**src/rtl/led_pkg.sv**
```systemverilog
// ---------------------------------------------------------------------------
// led_pkg
// Shared types and helpers for the LED pattern engine.
//   led_mode_e  : pattern selector (shift, bounce, fill, blink)
//   led_state_e : engine FSM state (idle until first enable, then run)
//   LED_MAX     : widest LED bank init_pat can describe
//   init_pat()  : starting pattern for a mode/direction on an n-LED bank
// ---------------------------------------------------------------------------
package led_pkg;

    typedef enum logic [1:0] {
        LED_SHIFT  = 2'd0,
        LED_BOUNCE = 2'd1,
        LED_FILL   = 2'd2,
        LED_BLINK  = 2'd3
    } led_mode_e;

    typedef enum logic {
        LED_IDLE = 1'b0,
        LED_RUN  = 1'b1
    } led_state_e;

    localparam int LED_MAX = 32;

    // Blink starts fully lit; every other mode starts with one LED at the
    // end the pattern travels away from.  Callers cast the result down to
    // their own bank width.
    function automatic logic [LED_MAX-1:0] init_pat(input led_mode_e mode,
                                                    input logic      dir,
                                                    input int        n);
        logic [LED_MAX-1:0] r;
        for (int i = 0; i < LED_MAX; i++) begin
            if (mode == LED_BLINK) begin
                r[i] = (i < n);
            end else if (dir) begin
                r[i] = (i == n - 1);
            end else begin
                r[i] = (i == 0);
            end
        end
        return r;
    endfunction

endpackage

```
**src/rtl/led_tick_gen.sv**
```systemverilog
// ---------------------------------------------------------------------------
// led_tick_gen
// Step prescaler for the LED pattern engine.  Produces a one-cycle tick every
// (CLK_DIV >> speed) enabled cycles.
//   clk    in   system clock
//   rst_n  in   synchronous reset, active low
//   en     in   count enable (engine running and not paused)
//   clr    in   restart the count from zero; suppresses the tick
//   speed  in   period divider exponent
//   tick   out  combinational tick, high in the cycle the period completes
// ---------------------------------------------------------------------------
module led_tick_gen #(
    parameter int CLK_DIV = 25_000_000,
    parameter int CW      = $clog2(CLK_DIV)
) (
    input  logic       clk,
    input  logic       rst_n,
    input  logic       en,
    input  logic       clr,
    input  logic [1:0] speed,
    output logic       tick
);

    logic [CW-1:0] cnt_q;
    logic [CW-1:0] cnt_d;
    logic [31:0]   limit;

    // The compare is ">=" against cnt+1 rather than "==" against limit-1 so
    // that a speed-up which leaves the count beyond the new period fires on
    // the next cycle instead of running round the counter, and so that a
    // period that shifts down to zero still ticks every cycle.
    assign limit = 32'(CLK_DIV) >> speed;
    assign tick  = en && !clr && ((32'(cnt_q) + 32'd1) >= limit);

    always_comb begin
        cnt_d = cnt_q;
        if (clr) begin
            cnt_d = '0;
        end else if (en) begin
            cnt_d = tick ? '0 : cnt_q + CW'(1);
        end
    end

    always_ff @(posedge clk) begin
        if (!rst_n) begin
            cnt_q <= '0;
        end else begin
            cnt_q <= cnt_d;
        end
    end

endmodule

```
**src/rtl/led_pattern_gen.sv**
```systemverilog
// ---------------------------------------------------------------------------
// led_pattern_gen
// Multi-mode LED pattern engine with built-in prescaler.
// Optional feature macro: LED_PWM_EN adds a brightness input and a free
// running PWM counter that gates the LED drive.
//   sys_clk     in   system clock
//   sys_rst_n   in   synchronous reset, active low
//   en          in   1 = run, 0 = pause (everything holds)
//   mode        in   0 shift, 1 bounce, 2 fill, 3 blink
//   speed       in   step period = CLK_DIV >> speed cycles
//   dir         in   0 = LSB->MSB, 1 = MSB->LSB, sampled at pattern load
//   brightness  in   duty = brightness / 2^PWM_W (LED_PWM_EN only)
//   LED         out  registered LED drive, 1 = on
//   step        out  one-cycle pulse in the cycle LED shows a new step
// ---------------------------------------------------------------------------
module led_pattern_gen
    import led_pkg::*;
#(
    parameter int N_LED   = 8,
    parameter int CLK_DIV = 25_000_000,
    parameter int PWM_W   = 4
) (
    input  logic             sys_clk,
    input  logic             sys_rst_n,
    input  logic             en,
    input  logic [1:0]       mode,
    input  logic [1:0]       speed,
    input  logic             dir,
`ifdef LED_PWM_EN
    input  logic [PWM_W-1:0] brightness,
`endif
    output logic [N_LED-1:0] LED,
    output logic             step
);

    led_state_e       state_q, state_d;
    led_mode_e        mode_q, mode_d;
    logic             dir_q, dir_d;
    logic             bdir_q, bdir_d;
    logic [N_LED-1:0] pat_q, pat_d;
    logic [N_LED-1:0] led_q, led_d;
    logic             step_q, step_d;

    led_mode_e        mode_in;
    logic             mode_chg;
    logic             run_en;
    logic             tick;
    logic [N_LED-1:0] pat_load;
    logic [N_LED-1:0] pat_fill0;
    logic [N_LED-1:0] adv_pat;
    logic             adv_bdir;

`ifdef LED_PWM_EN
    logic [PWM_W-1:0] pwm_cnt_q;
`else
    localparam logic FULL_ON = (PWM_W > 0);
`endif

    assign mode_in   = led_mode_e'(mode);
    assign mode_chg  = (mode_in != mode_q);
    assign run_en    = (state_q == LED_RUN) && en;
    assign pat_load  = N_LED'(init_pat(mode_in, dir, N_LED));
    assign pat_fill0 = N_LED'(init_pat(LED_FILL, dir_q, N_LED));

    led_tick_gen #(
        .CLK_DIV (CLK_DIV)
    ) u_tick (
        .clk   (sys_clk),
        .rst_n (sys_rst_n),
        .en    (run_en),
        .clr   (run_en && mode_chg),
        .speed (speed),
        .tick  (tick)
    );

    // Next pattern for one step of the current mode.  Bounce keeps its own
    // travel flag so each end is shown once before the pattern turns.
    always_comb begin
        adv_pat  = pat_q;
        adv_bdir = bdir_q;
        case (mode_q)
            LED_SHIFT: begin
                adv_pat = dir_q ? {pat_q[0], pat_q[N_LED-1:1]}
                                : {pat_q[N_LED-2:0], pat_q[N_LED-1]};
            end
            LED_BOUNCE: begin
                if (!bdir_q) begin
                    if (pat_q[N_LED-1]) begin
                        adv_pat  = pat_q >> 1;
                        adv_bdir = 1'b1;
                    end else begin
                        adv_pat  = pat_q << 1;
                    end
                end else begin
                    if (pat_q[0]) begin
                        adv_pat  = pat_q << 1;
                        adv_bdir = 1'b0;
                    end else begin
                        adv_pat  = pat_q >> 1;
                    end
                end
            end
            LED_FILL: begin
                if (&pat_q) begin
                    adv_pat = pat_fill0;
                end else begin
                    adv_pat = dir_q ? (pat_q | (pat_q >> 1))
                                    : (pat_q | (pat_q << 1));
                end
            end
            default: begin
                adv_pat = ~pat_q;
            end
        endcase
    end

    // Engine FSM.  A mode change reloads without a step pulse and beats a
    // tick landing in the same cycle; a pause holds every register.
    always_comb begin
        state_d = state_q;
        mode_d  = mode_q;
        dir_d   = dir_q;
        bdir_d  = bdir_q;
        pat_d   = pat_q;
        step_d  = 1'b0;
        case (state_q)
            LED_IDLE: begin
                if (en) begin
                    state_d = LED_RUN;
                    mode_d  = mode_in;
                    dir_d   = dir;
                    bdir_d  = dir;
                    pat_d   = pat_load;
                end
            end
            default: begin
                if (en) begin
                    if (mode_chg) begin
                        mode_d = mode_in;
                        dir_d  = dir;
                        bdir_d = dir;
                        pat_d  = pat_load;
                    end else if (tick) begin
                        pat_d  = adv_pat;
                        bdir_d = adv_bdir;
                        step_d = 1'b1;
                    end
                end
            end
        endcase
    end

    // LED is registered from the next pattern so it lines up with pat_q and
    // with the step pulse; the PWM gate uses the counter value of this cycle.
    always_comb begin
`ifdef LED_PWM_EN
        led_d = pat_d & {N_LED{pwm_cnt_q < brightness}};
`else
        led_d = pat_d & {N_LED{FULL_ON}};
`endif
    end

    always_ff @(posedge sys_clk) begin
        if (!sys_rst_n) begin
            state_q   <= LED_IDLE;
            mode_q    <= LED_SHIFT;
            dir_q     <= 1'b0;
            bdir_q    <= 1'b0;
            pat_q     <= '0;
            led_q     <= '0;
            step_q    <= 1'b0;
`ifdef LED_PWM_EN
            pwm_cnt_q <= '0;
`endif
        end else begin
            state_q   <= state_d;
            mode_q    <= mode_d;
            dir_q     <= dir_d;
            bdir_q    <= bdir_d;
            pat_q     <= pat_d;
            led_q     <= led_d;
            step_q    <= step_d;
`ifdef LED_PWM_EN
            pwm_cnt_q <= pwm_cnt_q + PWM_W'(1);
`endif
        end
    end

    assign LED  = led_q;
    assign step = step_q;

endmodule
```
**config.mk**
```make
export PLATFORM = ihp-sg13g2
export DESIGN_NAME = led_pattern_gen
export DESIGN_NICKNAME = d
export VERILOG_FILES = /design/src/rtl/led_pkg.sv /design/src/rtl/led_tick_gen.sv /design/src/rtl/led_pattern_gen.sv
export SDC_FILE = /design/constraint.sdc
export NUM_CORES = 1
export LEC_CHECK = 0
export ABC_AREA = 1
export BUFFER_PORTS_ARGS = -buffer_cell sg13g2_buf_4
export CAP_MARGIN = 5
export CORE_MARGIN = 30
export CORE_UTILIZATION = 65
export DETAILED_ROUTE_END_ITERATION = 10
export PLACE_DENSITY = 0.86
export SLEW_MARGIN = 20
export SYNTH_ARGS = -nofsm -noshare
export SYNTH_HDL_FRONTEND = slang
export SYNTH_SLANG_ARGS = --single-unit
export TNS_END_PERCENT = 10
```
**constraint.sdc**
```tcl
create_clock -name sys_clk -period 3.95 [get_ports sys_clk]
set_input_delay 0.79 -clock sys_clk [delete_from_list [all_inputs] [get_ports sys_clk]]
set_output_delay 0.79 -clock sys_clk [all_outputs]
set_load 0.01 [all_outputs]
```
==> results.py, run 1 <==
metrics = {
    "run_status": {
        "status": "finished, final reports clean",
    },
    "route": {
        "drc": 0,
        "wl_metal3_um": 3930,
        "wl_per_cell_um": 19.2,
        "vias": 2985,
        "drt-initial-drc-count": 214,
        "firstDrtPassIters": 4,
        "antenna_left": 0,
        "finalWirelength_um": 9790,
        "wl_metal2_um": 5260,
        "viasPerCell": 5.84,
        "wl_metal4_um": 609,
    },
    "yosys": {
        "syn_area_um2": 5300,
        "synth_cell_type_count": 29,
        "yosysSeqAreaShare_pct": 36.1,
        "netlist_top_cells_area": "dfrbpq_1 36%, nand2_1 16%, a21oi_1 7.5%",
        "synth_top_area_cell": "dfrbpq_1",
        "synth_common_cells": "116 x nand2_1, 48 x nor2_1, 47 x inv_1",
        "synth_most_common_cell": "nand2_1",
        "yosys.area.top_type_share_pct": 36.1,
        "ys_seq_elements": 39,
        "postSynthCellCount": 442,
        "avgSynthCellArea_um2": 12.0,
        "yosysWarnings": 1,
        "synthFlopType": "dfrbpq_1",
    },
    "clocking": {
        "clock_latency_ns": 0.23,
        "cts_root_buffer": "buf_4",
        "clk_path_buf_depth": 2,
        "cts_hold_buffers": 0,
        "ctsResizeCount": 0,
        "numCtsBuffers": 9,
        "h-tree-depth": 3,
        "cts_tree": "done",
        "clk_pin_slew_ns": 0.04,
        "cts_setup_buffers": 0,
        "cts.sinks": 39,
    },
    "setup_path": {
        "critPathKind": "flip-flop to flip-flop",
        "rr_worst_depth": 22,
        "crit_fanout": 8,
        "rrSetupSlack_ns": 1.13,
        "r2r-start": "u_tick.cnt_q[0]$_SDFFE_PP0P_",
        "r2r-end": "LED[7]$_SDFFE_PN0P_",
        "cp.required_ns": 4.06,
        "worst_setup_path_start_kind": "flip-flop",
        "arrival_ns": 2.92,
        "end_kind": "flip-flop",
    },
    "timing": {
        "clock-skew-final_ns": 0.00675,
        "period_share_pct": 71.3,
        "clock.fmax_ghz": 0.355,
        "rsz0062_at_grt": "no",
        "timing.setup.tns_ns": 0,
        "fin_crit_ns": 2.82,
        "slew_headroom_pct": 87.4,
        "hold_viol": 0,
        "worstMarginPinSlew_ns": 0.317,
        "hold_slack_ns": 0.307,
        "drv_slew": 0,
        "finalSetupViolations": 0,
        "timing.final.ws_setup_ns": 1.13,
        "drv_fanout": 0,
    },
    "power": {
        "ir_worst_vdd_uv": 961,
        "power_density_nw_per_um2": 139,
        "combPwrFrac_pct": 11.3,
        "clockPowerShare_pct": 21.0,
        "p_leak_nw": 138,
        "seq_power_share_pct": 67.7,
        "netSwitchingFraction_pct": 19.5,
        "power_switching_mw": 0.161,
        "intPower_mw": 0.664,
    },
    "grt": {
        "overflow": 0,
        "grt_usage_pct": 6.06,
        "grt_pass1_vias": 2803,
        "antenna_found_initial": 0,
        "grt_pass1_wl_um": 16000,
        "grt_max_degree": 9,
    },
    "die": {
        "initial_utilization_pct": 67.9,
        "core_um2": 7800,
        "tapCellCount": 0,
        "io_pins": 17,
        "rows": 23,
        "die_h_um": 150,
        "fp.dieArea_um2": 22600,
        "dieWidth_um": 150,
    },
    "min_path": {
        "min_from": "u_tick.cnt_q[18]$_SDFFE_PP0P_",
        "hold_end": "u_tick.cnt_q[18]$_SDFFE_PP0P_",
        "hold_path_class": "flip-flop to flip-flop",
        "min_delay_path_depth": 2,
    },
    "finish": {
        "drive_above_1_share_pct": 7.83,
        "final_area_um2": 5920,
        "multi_input_area_um2": 2970,
        "fillers": 380,
        "final_nets": 520,
        "diodes": 0,
        "area_growth_pct": 11.8,
        "ff_latch_area_um2": 1910,
        "finish.utilization_pct": 75.9,
    },
    "job": {
        "cap_violations": 0,
    },
    "placed_design": {
        "port_buffers": 16,
        "place_congestion": 0.479,
        "place_area_um2": 5780,
        "dpl.hpwl_um": 7770,
        "pre_cts_slack_ns": 1.14,
    },
}
==> state kept, by name, summed over array words and instances (netlist names) <==
name          flops
LED               8
u_tick.cnt_q     25
step              1
bdir_q            1
dir_q             1
mode_q            2
state_q           1
==> cells in the final DEF, fill, tap and decap left out, types with 10 or more instances in the layout <==
cell type / netlist / routed
dfrbpq_1: 39 / 39
nand3_1: 35 / 35
nor2_1: 48 / 48
o21ai_1: 25 / 25
nand2_1: 116 / 116
xnor2_1: 11 / 11
inv_1: 47 / 48
tiehi: 1 / 39
buf_1: 8 / 17
nand4_1: 10 / 10
buf_4: 1 / 25
a21oi_1: 44 / 44
==> through the flow <==
| step | instances | total power [mW] |
|---|---|---|
| floorplan | 480 | 0.622 |
| global placement | 501 | 0.656 |
| detailed placement | 501 | 0.657 |
| CTS | 511 | 0.830 |
| global route | 511 | 0.856 |
| finish | 511 | 0.826 |
==> final cells by class <==
cell class	instances	area share, %
Sequential cell	39	32.3
Timing Repair Buffer	33	6.01
Multi-Input combinational cell	342	50.2
Clock buffer	9	2.21
Tie cell	39	4.78
Inverter	48	4.44
Clock inverter	1	0.0919
==> worst max-delay path, stage by stage (launching register included) <==
cell and delay (ns):
dfrbpq_1 0.23, nand2_2 0.07, nor3_2 0.10, nand4_1 0.20, nor3_2 0.14, nand3_1 0.21, nor2_2 0.14, nand2b_2 0.10
nor3_2 0.08, nand3_1 0.19, nand3b_1 0.24, nor2_2 0.10, or2_2 0.11, nand2_2 0.05, a22oi_1 0.08, nand2_1 0.08
nand2_2 0.05, nand2_2 0.10, nand2_2 0.07, buf_1 0.18, nand2_1 0.08, nand2_1 0.04, nor2b_1 0.09
==> worst max-delay path by stage <==
| stage | from | end | slack, ns | depth (start not counted) |
|---|---|---|---|---|
| global route | u_tick.cnt_q[0]$_SDFFE_PP0P_ | LED[7]$_SDFFE_PN0P_ | 0.88 | 22 |
| floorplan | speed[0] | u_tick.cnt_q[12]$_SDFFE_PP0P_ | 1.66 | 26 |
| detailed placement | speed[0] | u_tick.cnt_q[14]$_SDFFE_PP0P_ | 1.14 | 26 |
| CTS | u_tick.cnt_q[0]$_SDFFE_PP0P_ | LED[7]$_SDFFE_PN0P_ | 1.18 | 22 |
| global placement | speed[0] | u_tick.cnt_q[9]$_SDFFE_PP0P_ | 1.14 | 26 |
| finish | u_tick.cnt_q[0]$_SDFFE_PP0P_ | LED[7]$_SDFFE_PN0P_ | 1.13 | 22 |
==> kinds of logic after synthesis <==
| kind of cell | count (synthesis) | synth area share [%] |
|---|---|---|
| xor+xnor | 13 | 3.56 |
| simple gates | 250 | 38.6 |
| flops | 39 | 36.1 |
| compound gates | 79 | 13.9 |
| other cells | 1 | 0.137 |
| buf+inv | 60 | 7.67 |
==> metal layers <==
metal	track usage (%)	share of wire, %	up-vias
Metal1	-	-	1575
Metal2	16.4	54	1303
Metal3	8.71	40	107
Metal4	0.0205	6.2	0
Metal5	0	0	-
==> power groups by stage <==
stage	sequential, mW	clock [mW]	combinational, mW
finish	0.559	0.173	0.0931
global route	0.560	0.192	0.104
CTS	0.559	0.179	0.0917
detailed placement	0.566	0	0.0912
global placement	0.565	0	0.0902
floorplan	0.563	0	0.0593
Note: power is estimated with default switching activity, not from simulation.
==> run 2: changes to the inputs <==
- CORE_UTILIZATION: 65 -> 56
- PLACE_DENSITY: 0.86 -> 0.78
- clock period: 3.95 -> 2.4 ns (I/O delays scaled with it)
==> run 2 against run 1 <==
Compared with the run above:
- the run now ends with negative setup slack unresolved
- setup slack worse by 1.2 ns
- via count is 7.8% higher
- sequential share of layout area is 2.2 points lower
- largest power group unchanged
==> results.py, run 2 (synthesis results as in run 1) <==
metrics = {
    "run_status": {
        "status": "complete, but fails checks",
        "violations": "negative setup slack",
    },
    "timing": {
        "drv_fanout": 0,
        "slew_headroom_pct": 90.6,
        "rsz0062_at_grt": "yes",
        "finalSetupViolations": 22,
        "hold_slack_ns": 0.308,
        "clock-skew-final_ns": 0.00623,
        "drv_slew": 0,
        "worstMarginPinSlew_ns": 0.235,
        "period_share_pct": 102,
        "fin_crit_ns": 2.45,
        "hold_viol": 0,
        "timing.final.ws_setup_ns": -0.0454,
        "clock.fmax_ghz": 0.409,
        "timing.setup.tns_ns": -0.514,
    },
    "grt": {
        "grt_max_degree": 9,
        "grt_pass1_vias": 3003,
        "grt_usage_pct": 6.03,
        "antenna_found_initial": 0,
        "grt_pass1_wl_um": 17300,
        "overflow": 0,
    },
    "setup_path": {
        "crit_fanout": 8,
        "rr_worst_depth": 31,
        "rrSetupSlack_ns": -0.05,
        "end_kind": "flip-flop",
        "crit_path_frequent_cell": "nand2_1",
        "r2r-start": "u_tick.cnt_q[1]$_SDFFE_PP0P_",
        "cp_slowest_stage_delay_ns": 0.19,
        "arrival_ns": 2.56,
        "worst_setup_path_start_kind": "flip-flop",
        "crit_slowest_cell": "dfrbpq_2",
        "cp.required_ns": 2.51,
        "r2r-end": "LED[3]$_SDFFE_PN0P_",
        "critPathKind": "flip-flop to flip-flop",
    },
    "min_path": {
        "min_delay_path_depth": 2,
        "hold_path_class": "flip-flop to flip-flop",
        "min_from": "u_tick.cnt_q[18]$_SDFFE_PP0P_",
        "hold_end": "u_tick.cnt_q[18]$_SDFFE_PP0P_",
    },
    "power": {
        "intPower_mw": 1.10,
        "power_switching_mw": 0.274,
        "ir_worst_vdd_uv": 4660,
        "combPwrFrac_pct": 11.6,
        "p_leak_nw": 194,
        "fin_total_pwr_mw": 1.37,
        "power_density_nw_per_um2": 215,
        "netSwitchingFraction_pct": 20.0,
        "clockPowerShare_pct": 21.3,
        "seq_power_share_pct": 67.1,
    },
    "finish": {
        "finish.utilization_pct": 69.6,
        "top_register": "u_tick.cnt_q",
        "ff_latch_area_um2": 1920,
        "drive_above_1_share_pct": 11.1,
        "final_nets": 566,
        "layout_common_cells": "110 x nand2_1, 57 x buf_1, 47 x nor2_1, 46 x inv_1, 41 x a21oi_1",
        "mostFrequentLayoutCell": "nand2_1",
        "diodes": 0,
        "largest_register_ffs": 25,
        "multi_input_area_um2": 3020,
        "fillers": 503,
        "area_growth_pct": 20.4,
    },
    "die": {
        "initial_utilization_pct": 57.8,
        "tapCellCount": 0,
        "rows": 25,
        "core_um2": 9160,
        "fp.dieArea_um2": 24700,
        "dieWidth_um": 157,
        "io_pins": 17,
        "die_h_um": 157,
    },
    "placed_design": {
        "port_buffers": 16,
        "place_congestion": 0.485,
        "pre_cts_slack_ns": -0.141,
        "dpl.hpwl_um": 8360,
    },
    "route": {
        "vias": 3218,
        "wl_metal3_um": 4260,
        "antenna_left": 0,
        "wl_metal2_um": 5800,
        "finalWirelength_um": 10900,
        "viasPerCell": 5.78,
        "firstDrtPassIters": 5,
        "drt-initial-drc-count": 247,
        "wl_metal4_um": 865,
        "drc": 0,
        "wl_per_cell_um": 19.6,
    },
    "clocking": {
        "clock_latency_ns": 0.23,
        "cts.sinks": 39,
        "h-tree-depth": 3,
        "clk_pin_slew_ns": 0.04,
        "numCtsBuffers": 9,
        "cts_tree": "done",
        "cts_root_buffer": "buf_4",
        "clk_path_buf_depth": 2,
    },
    "job": {
        "cap_violations": 0,
    },
}
==> run 2: cell types whose count changed in the layout (fill, tap and decap cells not counted), moves of 2 or more <==
cell | previous run | this run
buf_1 | 17 | 57
nand2_1 | 116 | 110
nand2_2 | 6 | 12
a21oi_1 | 44 | 41
a21oi_2 | 0 | 3
buf_8 | 0 | 3
dfrbpq_1 | 39 | 36
dfrbpq_2 | 0 | 3
buf_4 | 25 | 27
inv_1 | 48 | 46
inv_2 | 1 | 3
==> run 2: routing by layer <==
metal,vias up,GRT usage [%],share of wire [%]
Metal1,1666,-,-
Metal2,1400,16.2,53
Metal3,152,8.58,39
Metal4,0,0.279,7.9
Metal5,-,0,0
==> run 2: how the worst max path moves through the flow <==
| stage | depth (start not counted) | endpoint | start | slack (ns) |
|---|---|---|---|---|
| finish | 31 | LED[3]$_SDFFE_PN0P_ | u_tick.cnt_q[1]$_SDFFE_PP0P_ | -0.05 |
| floorplan | 22 | LED[0]$_SDFFE_PN0P_ | u_tick.cnt_q[0]$_SDFFE_PP0P_ | 0.11 |
| global route | 22 | LED[3]$_SDFFE_PN0P_ | u_tick.cnt_q[1]$_SDFFE_PP0P_ | -0.26 |
| CTS | 21 | LED[2]$_SDFFE_PN0P_ | u_tick.cnt_q[1]$_SDFFE_PP0P_ | 0.003 |
| global placement | 19 | u_tick.cnt_q[14]$_SDFFE_PP0P_ | u_tick.cnt_q[1]$_SDFFE_PP0P_ | 0.02 |
| detailed placement | 20 | u_tick.cnt_q[15]$_SDFFE_PP0P_ | u_tick.cnt_q[3]$_SDFFE_PP0P_ | -0.14 |
==> run 2: area by class of cell <==
cell class | instances | area share [%]
Timing Repair Buffer | 79 | 11.8
Tie cell | 39 | 4.44
Inverter | 48 | 4.18
Sequential cell | 39 | 30.0
Multi-Input combinational cell | 342 | 47.4
Clock buffer | 9 | 2.05
Clock inverter | 1 | 0.0853
==> run 2: per-stage QoR <==
step           cell area (um2)  std cells
2_1_floorplan             5570        480
3_3_place_gp              5940        522
3_5_place_dp              5940        522
4_1_cts                   6260        549
5_1_grt                   6380        557
6_report                  6380        557
==> run 2: timing repair <==
| action | CTS | global route |
|---|---|---|
| setup endpoints to repair | 31 | 35 |
| hold endpoints to repair | 0 | 0 |
| hold buffers | 0 | 0 |
| setup buffers | 17 | 11 |
| gates cloned | 0 | 0 |
| pin swaps | 4 | 12 |
| gates resized for setup | 7 | 16 |
==> run 2: power groups by stage <==
stage                     combinational [mW]  clock (mW)  sequential [mW]
final                                  0.160       0.293            0.920
after detailed placement               0.153           0            0.930
after CTS                              0.155       0.303            0.919
after global routing                   0.178       0.325            0.921
after global placement                 0.150           0            0.930
after floorplan                       0.0976           0            0.927
==> run 2: critical path: cells and delay by family, from the launching register on <==
family                 cells  cell delay [ns]
AO/OA/AOI/OAI              1             0.08
XOR/XNOR                   1             0.11
buffers and inverters      6             0.52
flip-flops                 1             0.19
AND/OR/NAND/NOR           23             1.44
==> run 3: changes to the inputs <==
- TNS_END_PERCENT: 10 -> 100
==> run 3 against run 2 <==
Compared with the run above:
- the flow still finishes with violations (negative setup slack)
- maximum frequency about the same
- via count rose by 2.4%
- final cell count is 0.54% higher
- sequential cell count is the same
- sequential share of layout area fell by 0.95 points
- core utilization grew 2.3 points
- setup slack improved by 0.00062 ns
- hold slack gained 0.0084 ns
- design area grew 3.3%
- critical path type unchanged
==> results.py, run 3 (synthesis results as in run 1) <==
metrics = {
    "run_status": {
        "status": "complete, but fails checks",
        "violations": "negative setup slack",
    },
    "clocking": {
        "h-tree-depth": 3,
        "clk_pin_slew_ns": 0.04,
        "cts.sinks": 39,
        "clock_latency_ns": 0.23,
        "cts_tree": "done",
        "cts_hold_buffers": 0,
        "numCtsBuffers": 9,
        "cts_root_buffer": "buf_4",
        "clk_path_buf_depth": 2,
    },
    "finish": {
        "fillers": 491,
        "drive_above_1_share_pct": 15.5,
        "final_cells": 560,
        "layout_common_cells": "100 x nand2_1, 56 x buf_1, 47 x inv_1, 46 x nor2_1, 39 x tiehi",
        "mostFrequentLayoutCell": "nand2_1",
        "finish.utilization_pct": 71.9,
        "largest_register_ffs": 25,
        "final_area_um2": 6590,
        "top_register": "u_tick.cnt_q",
        "final_nets": 569,
        "area_growth_pct": 24.4,
        "diodes": 0,
    },
    "timing": {
        "worstMarginPinSlew_ns": 0.234,
        "drv_fanout": 0,
        "slew_headroom_pct": 90.7,
        "hold_slack_ns": 0.317,
        "hold_viol": 0,
        "finalSetupViolations": 22,
        "drv_slew": 0,
        "timing.final.ws_setup_ns": -0.0448,
        "clock-skew-final_ns": 0.00944,
        "timing.setup.tns_ns": -0.461,
        "period_share_pct": 102,
        "clock.fmax_ghz": 0.409,
        "fin_crit_ns": 2.44,
        "rsz0062_at_grt": "yes",
    },
    "min_path": {
        "hold_path_class": "flip-flop to flip-flop",
    },
    "die": {
        "io_pins": 17,
        "initial_utilization_pct": 57.8,
        "core_um2": 9160,
        "die_h_um": 157,
        "fp.dieArea_um2": 24700,
        "dieWidth_um": 157,
        "rows": 25,
        "tapCellCount": 0,
    },
    "grt": {
        "grt_usage_pct": 6.04,
        "grt_pass1_wl_um": 17300,
        "overflow": 0,
        "grt_max_degree": 9,
        "grt_pass1_vias": 3013,
        "antenna_found_initial": 0,
    },
    "power": {
        "p_leak_nw": 185,
        "ir_worst_vdd_uv": 4070,
        "intPower_mw": 1.10,
        "seq_power_share_pct": 66.7,
        "power_switching_mw": 0.281,
        "combPwrFrac_pct": 11.9,
        "clockPowerShare_pct": 21.4,
        "power_density_nw_per_um2": 209,
        "fin_total_pwr_mw": 1.38,
        "netSwitchingFraction_pct": 20.3,
    },
    "placed_design": {
        "dp.cells": 522,
        "place_area_um2": 5940,
        "dpl.hpwl_um": 8360,
        "place_congestion": 0.485,
        "port_buffers": 16,
        "pre_cts_slack_ns": -0.141,
    },
    "route": {
        "finalWirelength_um": 11400,
        "drc": 0,
        "firstDrtPassIters": 4,
        "wl_per_cell_um": 20.4,
        "vias": 3296,
        "drt-initial-drc-count": 306,
        "viasPerCell": 5.89,
        "antenna_left": 0,
    },
    "setup_path": {
        "worst_setup_path_start_kind": "flip-flop",
        "end_kind": "flip-flop",
        "critPathKind": "flip-flop to flip-flop",
        "arrival_ns": 2.56,
        "cp.required_ns": 2.51,
        "crit_fanout": 6,
    },
    "job": {
        "cap_violations": 0,
    },
}
==> run 3: changes by cell type in the layout (fill, tap and decap cells not counted), sizes merged <==
cell  before  now
buf       88   91
==> run 3: layout make-up <==
cell class	count	area, um2	area share (%)
multi-input cells	342	3130	47.5
flip-flops and latches	39	1920	29.1
repair buffers	82	860	13.1
tie cells	39	283	4.30
inverters	48	265	4.02
clock buffers	9	131	1.98
clock inverters	1	5.44	0.0826
==> run 3: routing by layer <==
layer / part of all wire, % / routed length (um) / track usage (%) / up-vias
Metal2: 53 / 6080 / 16.2 / 1460
Metal4: 8.3 / 944 / 0.279 / 2
Metal5: 0.12 / 14 / 0 / -
Metal1: - / - / - / 1670
Metal3: 38 / 4390 / 8.59 / 164
==> run 3: path summary, 6_finish.rpt <==
check	cells after the start	start	end	slack [ns]
max reg2reg	22	u_tick.cnt_q[1]$_SDFFE_PP0P_	u_tick.cnt_q[0]$_SDFFE_PP0P_	-0.04
min reg2reg	2	state_q$_SDFF_PN0_	state_q$_SDFF_PN0_	0.32
max	22	u_tick.cnt_q[1]$_SDFFE_PP0P_	u_tick.cnt_q[0]$_SDFFE_PP0P_	-0.04
min	2	state_q$_SDFF_PN0_	state_q$_SDFF_PN0_	0.32
==> run 3: what timing repair did <==
item                                   CTS  global route
gates resized for setup                  5            46
endpoints found under the hold margin    0             0
setup endpoints to repair               31            35
setup buffers                           20            13
pin swaps                                4            20
==> run 3: worst max-delay path, cell delays in order (launching register included) <==
cell,delay (ns)
dfrbpq_2,0.19
nand2_2,0.06
nor3_2,0.09
nand4_1,0.13
buf_2,0.12
nor3_2,0.08
nand3_1,0.13
nor2_2,0.10
nand2b_2,0.06
nor3_2,0.07
nand3_1,0.13
nand3b_1,0.21
nor2_2,0.12
or2_2,0.12
nand2_2,0.05
a22oi_1,0.09
nand2_1,0.08
nand2_2,0.05
nand3_1,0.11
buf_8,0.13
buf_8,0.09
a21oi_1,0.07
nor2b_1,0.04
==> run 3: power groups by stage <==
stage          Clock (mW)  Sequential [mW]  Combinational, mW
6_report            0.295            0.920              0.164
5_1_grt             0.325            0.921              0.182
4_1_cts             0.303            0.919              0.157
3_5_place_dp            0            0.930              0.153
3_3_place_gp            0            0.930              0.150
2_1_floorplan           0            0.927             0.0976
